## config.mk

```make
export PLATFORM = asap7
export DESIGN_NAME = press_classifier
export DESIGN_NICKNAME = d
export VERILOG_FILES = /design/src/rtl/btn_pkg.sv /design/src/rtl/btn_cycle_counter.sv /design/src/rtl/press_classifier.sv
export SDC_FILE = /design/constraint.sdc
export NUM_CORES = 1
export LEC_CHECK = 0
export BUFFER_PORTS_ARGS = -buffer_cell BUFx2_ASAP7_75t_R
export CAP_MARGIN = 10
export CORE_MARGIN = 1
export CORE_UTILIZATION = 48
export CORNER = BC
export DETAILED_ROUTE_END_ITERATION = 6
export HOLD_SLACK_MARGIN = 2.0
export PLACE_DENSITY = 0.67
export SYNTH_ARGS = -nofsm -noshare
export SYNTH_HDL_FRONTEND = slang
export SYNTH_HIERARCHICAL = 1
export SYNTH_MINIMUM_KEEP_SIZE = 0
export SYNTH_SLANG_ARGS = --single-unit
```

## constraint.sdc

```tcl
# times in ps, capacitances in fF
create_clock -name clk -period 530 [get_ports clk]
set_input_delay 106 -clock clk [delete_from_list [all_inputs] [get_ports clk]]
set_output_delay 106 -clock clk [all_outputs]
set_load 2 [all_outputs]
```

## src/rtl/btn_pkg.sv

```systemverilog
// Shared definitions for the push-button chain: classifier states, default
// timing constants and a small elaboration-time helper.
package btn_pkg;

  localparam int unsigned LONG_CYCLES_DEF = 1000;
  localparam int unsigned DOUBLE_GAP_DEF  = 250;

  typedef enum logic [2:0] {
    WAIT_REL = 3'd0,
    IDLE     = 3'd1,
    PRESS1   = 3'd2,
    WAIT2    = 3'd3,
    PRESS2   = 3'd4
  } state_t;

  function automatic int unsigned max_u(input int unsigned a, input int unsigned b);
    return (a > b) ? a : b;
  endfunction

endpackage

```

## src/rtl/btn_cycle_counter.sv

```systemverilog
// Loadable up-counter with a terminal-compare output, shared by all
// press_classifier states.
module btn_cycle_counter #(
  parameter int unsigned W = 8
) (
  input  logic         clk,
  input  logic         rst_n,
  input  logic         i_load,
  input  logic [W-1:0] i_load_val,
  input  logic         i_en,
  input  logic [W-1:0] i_term_val,
  output logic [W-1:0] o_count,
  output logic         o_term
);

  logic [W-1:0] r_count;

  always_ff @(posedge clk or negedge rst_n) begin
    if (!rst_n) begin
      r_count <= '0;
    end else if (i_load) begin
      r_count <= i_load_val;
    end else if (i_en) begin
      r_count <= r_count + 1'b1;
    end
  end

  assign o_count = r_count;
  assign o_term  = (r_count == i_term_val);

endmodule

```

## src/rtl/press_classifier.sv

```systemverilog
// Turns the debounced button level into one-cycle short / double / long
// press pulses for the control FSMs.
module press_classifier
  import btn_pkg::*;
#(
  parameter int unsigned LONG_CYCLES = LONG_CYCLES_DEF,
  parameter int unsigned DOUBLE_GAP  = DOUBLE_GAP_DEF
) (
  input  logic clk,
  input  logic rst_n,
  input  logic level,
  output logic short_press,
  output logic double_press,
  output logic long_press,
  output logic busy
);

  localparam int unsigned CW = $clog2(max_u(LONG_CYCLES, DOUBLE_GAP)) + 1;
  localparam logic [CW-1:0] LONG_TERM = CW'(LONG_CYCLES - 1);
  localparam logic [CW-1:0] GAP_TERM  = CW'(DOUBLE_GAP - 1);
  localparam logic [CW-1:0] ONE       = CW'(1);

  state_t        r_state;
  state_t        w_next;
  logic          r_short, r_double, r_long, r_busy;
  logic          w_short, w_double, w_long;
  logic          w_load, w_en, w_term;
  logic [CW-1:0] w_load_val, w_term_val, w_ctr;

  // Only PRESS1 and WAIT2 consult the terminal compare; select its bound by state.
  assign w_term_val = (r_state == PRESS1) ? LONG_TERM : GAP_TERM;

  btn_cycle_counter #(.W(CW)) u_ctr (
    .clk        (clk),
    .rst_n      (rst_n),
    .i_load     (w_load),
    .i_load_val (w_load_val),
    .i_en       (w_en),
    .i_term_val (w_term_val),
    .o_count    (w_ctr),
    .o_term     (w_term)
  );

  always_comb begin
    w_next   = r_state;
    w_short  = 1'b0;
    w_double = 1'b0;
    w_long   = 1'b0;
    w_en     = 1'b0;
    case (r_state)
      WAIT_REL: if (!level) w_next = IDLE;
      IDLE:     if (level)  w_next = PRESS1;
      PRESS1: begin
        if (!level) begin
          w_next = WAIT2;
        end else if (w_term) begin
          w_long = 1'b1;
          w_next = WAIT_REL;
        end else begin
          w_en = 1'b1;
        end
      end
      WAIT2: begin
        if (level) begin
          w_next = PRESS2;
        end else if (w_term) begin
          w_short = 1'b1;
          w_next  = IDLE;
        end else begin
          w_en = 1'b1;
        end
      end
      PRESS2: begin
        if (!level) begin
          w_double = 1'b1;
          w_next   = IDLE;
        end
      end
      default: w_next = WAIT_REL;
    endcase
  end

  // Counter is reloaded on every state change, so it can never wrap.
  assign w_load     = (w_next != r_state);
  assign w_load_val = ((w_next == PRESS1) || (w_next == WAIT2)) ? ONE : '0;

  always_ff @(posedge clk or negedge rst_n) begin
    if (!rst_n) begin
      r_state  <= WAIT_REL;
      r_short  <= 1'b0;
      r_double <= 1'b0;
      r_long   <= 1'b0;
      r_busy   <= 1'b1;
    end else begin
      r_state  <= w_next;
      r_short  <= w_short;
      r_double <= w_double;
      r_long   <= w_long;
      r_busy   <= (w_next != IDLE);
    end
  end

  assign short_press  = r_short;
  assign double_press = r_double;
  assign long_press   = r_long;
  assign busy         = r_busy;

endmodule
```

==> results of run 1 <==
## sequential cells by signal, indices dropped and copies added (netlist names)
signal / flops
short_press: 1
u_ctr/o_count: 11
double_press: 1
busy: 1
r_state: 3
long_press: 1
## how the worst max path moves through the flow
stage | from | to | slack, ps | cells past startpoint
floorplan | r_state[0] | u_ctr/o_count[8] | 202 | 12
global placement | r_state[0] | u_ctr/o_count[9] | 178 | 12
detailed placement | r_state[0] | u_ctr/o_count[9] | 172 | 12
CTS | r_state[0] | u_ctr/o_count[9] | 169 | 12
global route | r_state[0] | u_ctr/o_count[9] | 155 | 12
finish | r_state[0] | u_ctr/o_count[9] | 171 | 12
## critical path, cell delays in order, from the launching register on
cell and delay [ps]:
DFFASRHQNx1 65, INVx4 12, OR3x2 32, INVx4 12, XOR2x2 26, AND4x1 22, AND5x1 39, INVx1 13
OA211x2 25, AOI21x1 27, INVx1 43, NAND2x1 23, OAI22x1 10
## layout make-up
class                   instances  area share (%)
clock buffers                   4            1.87
inverters                      22            5.19
multi-input cells              84            45.1
flip-flops and latches         18            32.4
well taps                      44            6.09
tie cells                      35            7.27
repair buffers                  6            2.08
## per-layer routing
layer  global-route usage [%]  wire length [um]
M6                          0                 0
M2                       12.9               116
M7                          0                 0
M5                       1.64                 4
M4                       1.25                10
M3                       10.4               131
## through the flow
| step | util [%] | setup WS (ps) |
|---|---|---|
| after floorplan | - | 202 |
| after global placement | 57.5 | 178 |
| final | 58.6 | 171 |
| after CTS | 58.6 | 169 |
| after detailed placement | 57.5 | 172 |
| after global routing | 58.6 | 155 |
## power by group through the flow
stage | Clock, mW | Combinational [mW] | Sequential, mW
floorplan | 0 | 0.0942 | 0.0738
global placement | 0 | 0.0941 | 0.0795
detailed placement | 0 | 0.0954 | 0.0799
CTS | 0.0327 | 0.0958 | 0.0785
global route | 0.0337 | 0.0997 | 0.0799
finish | 0.0323 | 0.0955 | 0.0784
==> impl_metrics.json, run 1 <==
{
  "grt_pass1_wl_um": 464,
  "rsz0062_at_grt": "false",
  "fin_nets": 173,
  "required_ps": 558,
  "worst_slew_pin_slew_ps": 73.1,
  "internal-power_mw": 0.129,
  "switchingPower_mw": 0.0777,
  "cp-start-kind": "flop",
  "finalMaxSlewViolations": 0,
  "finalHoldViolCount": 0,
  "h-tree-depth": 1,
  "p_per_area_nw_per_um2": 9790,
  "dp_hpwl_um": 209,
  "hold_end": "u_ctr/o_count[9]",
  "setup_viol": 0,
  "arrival_ps": 387,
  "multi_input_area_um2": 9.51,
  "power_frac_seq_pct": 38.0,
  "postCtsSetupRepairBufs": 0,
  "maxCapViolCount": 0,
  "cts-hold-fix-buffers": 0,
  "min_period_ps": 359,
  "ys_warn_count": 33,
  "clock-root-buffer": "BUFx2",
  "dpl.cell_count": 209,
  "wl_per_cell_um": 1.23,
  "die_w_um": 8.09,
  "grt-ovfl-total": 0,
  "dpl-instance-area_um2": 20.7,
  "final.period_utilization_pct": 67.7,
  "portBuffers": 6,
  "clock_path_buffers": 2,
  "cp_max_fo": 12,
  "rows": 22,
  "ir_drop_mv": 2.38,
  "reg2reg_depth": 12,
  "area_delta_synth_final_pct": 18.2,
  "drt_iter0_drc": 58,
  "power_frac_clock_pct": 15.7,
  "grtUsageTotal_pct": 5.38,
  "clk_latency_ps": 33,
  "die_area_um2": 65.5,
  "dr_total_vias": 1134,
  "synthesis.area_um2": 17.8,
  "dr.pass1.iters": 2,
  "synth_cells": 130,
  "grt_max_degree": 19,
  "final_layout_size_suffix_gt1_share_pct": 30.2,
  "setup_tns_ps": 0,
  "relSlewSlack_pct": 77.1,
  "r2r-start": "r_state[0]",
  "holdWs_ps": 56.9,
  "p_comb_share_pct": 46.3,
  "grt_pass1_vias": 1086,
  "p_leak_nw": 10.4,
  "route.detailed.drc": 0,
  "switching_share_pct": 37.7,
  "pin_count": 7,
  "worstReg2RegEnd": "u_ctr/o_count[9]",
  "crit_type": "flop to flop",
  "postSynthAreaPerCell_um2": 0.137,
  "post-route-cell-area_um2": 21.1,
  "final_cell_mix": "TIEHIx1, INVx1, DFFASRHQNx1, AND2x2, TIELOx1",
  "finalPower_mw": 0.206,
  "holdPathStages": 2,
  "viasPerCell": 5.32,
  "routed_wl_um": 263,
  "finClkSkew_ps": 2.90,
  "hold_class": "flop to flop",
  "cp-end-kind": "flop",
  "gp_congestion": 0.465,
  "path_clk_slew_ps": 24,
  "cts_buffers": 3,
  "cts_resized": 0,
  "regArea_um2": 6.82,
  "final_common_cell": "TIEHIx1",
  "antenna_cells": 0,
  "start_util_pct": 49.6,
  "coreArea_um2": 35.9,
  "status": "completed",
  "instances_no_fill": 213,
  "min_from": "u_ctr/o_count[9]",
  "cts_sinks": 18,
  "cts_tree": "built",
  "max_freq_mhz": 2790,
  "ant_nets": 0,
  "num-fill-cells": 204,
  "dieHeight_um": 8.09,
  "r2r_setup_slack_ps": 171
}
Note: power is estimated with default switching activity, not from simulation.
==> run 2: changes to the inputs <==
Settings changed: ABC_AREA set to 1, PLACE_DENSITY 0.67 to 0.69.
Clock period 530 ps to 330 ps, I/O delays scaled along.
==> run 2 against run 1 <==
Compared with the run above:
- sequential cell count unchanged
- routed wire length is 28% higher
- first-iteration DRC count fell by 67%
- largest cell class unchanged
- non-clock buffer count increased by 5
- global-route usage up 1.1 points
- critical endpoint is now u_ctr/o_count[3]
==> impl_metrics.json, run 2 <==
{
  "setup_tns_ps": 0,
  "pin_count": 7,
  "num-fill-cells": 219,
  "p_per_area_nw_per_um2": 18400,
  "grt_pass1_wl_um": 566,
  "die_w_um": 8.44,
  "final.period_utilization_pct": 96.8,
  "power_frac_clock_pct": 12.1,
  "utilization_pct": 59.2,
  "power_frac_seq_pct": 33.5,
  "die_area_um2": 71.3,
  "cp_max_fo": 8,
  "wl_per_cell_um": 1.43,
  "dpl-instance-area_um2": 22.9,
  "post-route-cell-area_um2": 23.4,
  "route.detailed.drc": 0,
  "drt_iter0_drc": 19,
  "crit_buf_inv": 3,
  "final_layout_size_suffix_gt1_share_pct": 23.3,
  "area_delta_synth_final_pct": 17.6,
  "dr.pass1.iters": 2,
  "path_clk_slew_ps": 23,
  "finalPower_mw": 0.431,
  "cts_buffers": 3,
  "reg2reg_depth": 14,
  "critPathMaxStageDelay_ps": 53,
  "gp_congestion": 0.513,
  "ys_warn_count": 33,
  "grt_max_degree": 19,
  "slowest_stage": "DFFASRHQNx1",
  "final_common_cell": "TIEHIx1",
  "internal-power_mw": 0.239,
  "crit_type": "flop to flop",
  "h-tree-depth": 1,
  "coreArea_um2": 39.6,
  "finalMaxSlewViolations": 0,
  "switchingPower_mw": 0.191,
  "viasPerCell": 5.59,
  "cp-start-kind": "flop",
  "synthesis.area_um2": 19.9,
  "final_cell_mix": "TIEHIx1, INVx1, DFFASRHQNx1, NOR2x1",
  "min_period_ps": 320,
  "postSynthAreaPerCell_um2": 0.136,
  "fin_nets": 193,
  "cpLargestDelayFamily": "simple AND/OR/NAND/NOR gates",
  "dieHeight_um": 8.44,
  "clk_latency_ps": 33,
  "cts_tree": "built",
  "finClkSkew_ps": 2.71,
  "grt-ovfl-total": 0,
  "rows": 23,
  "path_cells": "NAND2x2, NOR2x2, BUFx3, XNOR2x2, OR3x1, NOR3x1, NOR2x1, NAND3x2, OAI21x1, INVx1, NOR2x1, INVx2, NOR2x1, AO21x1",
  "relSlewSlack_pct": 80.5,
  "p_leak_nw": 10.5,
  "crit_top_cell": "NOR2x1",
  "rsz0062_at_grt": "false",
  "required_ps": 360,
  "dr_total_vias": 1313,
  "holdWs_ps": 37.0,
  "ant_nets": 0,
  "portBuffers": 6,
  "routed_wl_um": 336,
  "grtUsageTotal_pct": 6.43,
  "cp.depth": 14,
  "arrival_ps": 350,
  "synth_cells": 146,
  "ir_drop_mv": 4.49,
  "maxCapViolCount": 0,
  "antenna_cells": 0,
  "p_comb_share_pct": 54.4,
  "setup_viol": 0,
  "switching_share_pct": 44.4,
  "status": "completed",
  "dp_hpwl_um": 264,
  "cts_sinks": 18,
  "finalHoldViolCount": 0,
  "clock-root-buffer": "BUFx2",
  "worst_slew_pin_slew_ps": 62.3,
  "max_freq_mhz": 3130,
  "clock_path_buffers": 2,
  "grt_pass1_vias": 1246,
  "start_util_pct": 50.3,
  "largest_reg_flops": 11,
  "hold_class": "input pin to asynchronous set/reset pin",
  "cp-end-kind": "flop"
}
## run 2: final cells by class
cell class,count,area (um^2),share of cell area (%)
sequential,18,6.82,29.1
tie,36,1.57,6.72
inverter,24,1.12,4.79
tap,46,1.34,5.73
clock buffer,4,0.394,1.68
multi-input combinational,96,11.3,48.2
timing repair buffer,11,0.875,3.74
## run 2: what timing repair did
item | in CTS | in global routing
hold buffers | 0 | 0
gates resized for setup | 0 | 1
pin swaps | 0 | 0
setup buffers | 1 | 0
setup endpoints to repair | 1 | 1
## run 2: metrics by stage
stage	std cells	setup slack, ps
2_1_floorplan	179	11.9
3_3_place_gp	230	8.72
3_5_place_dp	230	3.73
4_1_cts	235	5.40
5_1_grt	235	1.33
6_report	235	10.5
## run 2: final timing paths
path | end | slack, ps | startpoint
worst max-delay path | u_ctr/o_count[3] | 10 | r_state[2]
worst min-delay path | r_state[0] | 37 | rst_n
worst max register to register | u_ctr/o_count[3] | 10 | r_state[2]
worst min register to register | u_ctr/o_count[9] | 60 | u_ctr/o_count[9]
max in group asynchronous | busy | 259 | rst_n
min in group clk | r_state[2] | 52 | level
## run 2: power groups by stage
stage          sequential [mW]  clock, mW  combinational [mW]
2_1_floorplan            0.135          0               0.222
3_3_place_gp             0.146          0               0.228
3_5_place_dp             0.147          0               0.231
4_1_cts                  0.144     0.0530               0.234
5_1_grt                  0.147     0.0547               0.244
6_report                 0.144     0.0523               0.234
## run 2: routing by layer
| metal | track usage, % | vias up | wire, um |
|---|---|---|---|
| M3 | 13.2 | 56 | 175 |
| M6 | 0 | 0 | 0 |
| M4 | 1.32 | 8 | 22 |
| M1 | - | 521 | - |
| M5 | 1.76 | 0 | 7 |
| M7 | 0 | - | 0 |
| M2 | 15.0 | 728 | 131 |
## run 2: worst register-to-register path: stages (launching register included)
cell and delay, ps:
DFFASRHQNx1 53, NAND2x2 11, NOR2x2 10, BUFx3 22
XNOR2x2 27, OR3x1 23, NOR3x1 21, NOR2x1 21
NAND3x2 23, OAI21x1 22, INVx1 16, NOR2x1 24
INVx2 17, NOR2x1 12, AO21x1 17
==> run 3: changes to the inputs <==
Settings changed: PLACE_DENSITY 0.69 to 0.67.
Clock period 330 ps to 340 ps, I/O delays scaled along.
==> run 3 against run 2 <==
Compared with the run above:
- combinational power down 2%
- sequential power down 3%
- total power down 2.7%
- die area unchanged
- clock skew down 0.31 ps
- routed wire length down 1.8%
- global-route usage down 0.25 points
- first-iteration DRC count rose to 2.6 times the previous value
- largest cell class unchanged
- cell area up 0.37%
- clock-buffer cell count unchanged
- highest routed layer unchanged
- clock power down 2%
==> impl_metrics.json, run 3 (synthesized netlist as in run 2, its figures left out) <==
{
  "status": "completed",
  "grt_pass1_wl_um": 547,
  "relSlewSlack_pct": 81.5,
  "max_freq_mhz": 3080,
  "p_per_area_nw_per_um2": 17800,
  "dr.pass1.iters": 2,
  "fin_nets": 194,
  "fin_ws_ps": 15.6,
  "dieHeight_um": 8.44,
  "largest_reg_flops": 11,
  "ir_drop_mv": 4.12,
  "routed_wl_um": 330,
  "final_layout_size_suffix_gt1_share_pct": 23.7,
  "switching_share_pct": 44.3,
  "required_ps": 373,
  "area_delta_synth_final_pct": 18.0,
  "finClkSkew_ps": 2.39,
  "switchingPower_mw": 0.186,
  "setup_tns_ps": 0,
  "dp_hpwl_um": 259,
  "internal-power_mw": 0.233,
  "viasPerCell": 5.39,
  "worst_slew_pin_slew_ps": 59.3,
  "dr_total_vias": 1273,
  "crit_type": "flop to flop",
  "cts_buffers": 3,
  "die_w_um": 8.44,
  "final_cell_mix": "TIEHIx1, INVx1, DFFASRHQNx1, NOR2x1",
  "setup_viol": 0,
  "path_clk_slew_ps": 24,
  "final.period_utilization_pct": 95.4,
  "power_frac_clock_pct": 12.3,
  "grt-ovfl-total": 0,
  "finalHoldViolCount": 0,
  "h-tree-depth": 1,
  "p_comb_share_pct": 54.6,
  "grtUsageTotal_pct": 6.18,
  "num-fill-cells": 236,
  "power_frac_seq_pct": 33.1,
  "gp_congestion": 0.490,
  "start_util_pct": 50.3,
  "route.detailed.drc": 0,
  "coreArea_um2": 39.6,
  "clock_path_buffers": 2,
  "portBuffers": 6,
  "min_period_ps": 324,
  "p_leak_nw": 10.6,
  "clock-root-buffer": "BUFx2",
  "arrival_ps": 357,
  "cts_sinks": 18,
  "pin_count": 7,
  "post-route-cell-area_um2": 23.5,
  "cp_max_fo": 9,
  "die_area_um2": 71.3,
  "final_common_cell": "TIEHIx1",
  "cp-end-kind": "flop",
  "clk_latency_ps": 34,
  "grt_pass1_vias": 1181,
  "rsz0062_at_grt": "false",
  "reg2reg_depth": 13,
  "finalMaxSlewViolations": 0,
  "drt_iter0_drc": 50,
  "rows": 23,
  "dpl-instance-area_um2": 22.9,
  "cp-start-kind": "flop",
  "antenna_cells": 0,
  "ant_nets": 0,
  "dp_slack_ps": 9.78,
  "finalPower_mw": 0.419,
  "maxCapViolCount": 0,
  "cts_tree": "built",
  "hold_class": "input pin to asynchronous set/reset pin",
  "wl_per_cell_um": 1.40,
  "grt_max_degree": 19
}
==> run 3: routing by layer <==
| layer | vias to the layer above | wire length [um] | GRT usage [%] |
|---|---|---|---|
| M4 | 4 | 21 | 1.32 |
| M6 | 0 | 0 | 0 |
| M2 | 708 | 131 | 14.9 |
| M3 | 39 | 171 | 12.0 |
| M1 | 522 | - | - |
| M5 | 0 | 5 | 1.89 |
| M7 | - | 0 | 0 |
==> run 3: power by group through the flow <==
stage / Sequential (mW) / Combinational [mW] / Clock (mW)
3_5_place_dp: 0.142 / 0.226 / 0
2_1_floorplan: 0.131 / 0.215 / 0
6_report: 0.139 / 0.229 / 0.0514
4_1_cts: 0.139 / 0.227 / 0.0520
5_1_grt: 0.141 / 0.239 / 0.0539
3_3_place_gp: 0.141 / 0.222 / 0
==> run 3: repair_timing <==
action | 4_1_cts | 5_1_grt
gates resized for setup | 0 | 1
hold buffers | 0 | 0
setup buffers | 0 | 2
endpoints found under the setup margin | 0 | 3
==> run 3: area by class of cell <==
type	count	area (um^2)	share of cell area, %
flip-flops and latches	18	6.82	29.0
tie cells	36	1.57	6.70
repair buffers	12	0.962	4.09
clock buffers	4	0.394	1.67
well taps	46	1.34	5.71
inverters	24	1.12	4.78
multi-input cells	96	11.3	48.0
==> run 3: metrics by stage <==
step | cells | util, % | hold slack [ps]
6_report | 236 | 59.4 | 38.5
5_1_grt | 236 | 59.4 | 37.9
4_1_cts | 234 | 58.9 | 38.6
3_3_place_gp | 230 | 57.9 | 57.6
2_1_floorplan | 179 | - | 42.2
3_5_place_dp | 230 | 57.9 | 59.0
==> run 3: final timing paths <==
check / startpoint / end / slack [ps]
max: r_state[2] / u_ctr/o_count[0] / 16
min: rst_n / r_state[2] / 39
max reg2reg: r_state[2] / u_ctr/o_count[0] / 16
min reg2reg: u_ctr/o_count[10] / u_ctr/o_count[10] / 59
max in group asynchronous: rst_n / busy / 271
min in group clk: level / r_state[0] / 54
==> run 3: worst max-delay path: stages, from the launching register on <==
cell         delay (ps)
DFFASRHQNx1          54
NAND2x2              10
NOR2x2               15
BUFx3                21
XNOR2x2              26
OR3x1                22
NOR3x1               20
NOR2x1               19
NAND3x2              23
NAND2x1              10
OAI21x1              16
NOR2x1               32
AND2x2               26
AO221x2              25
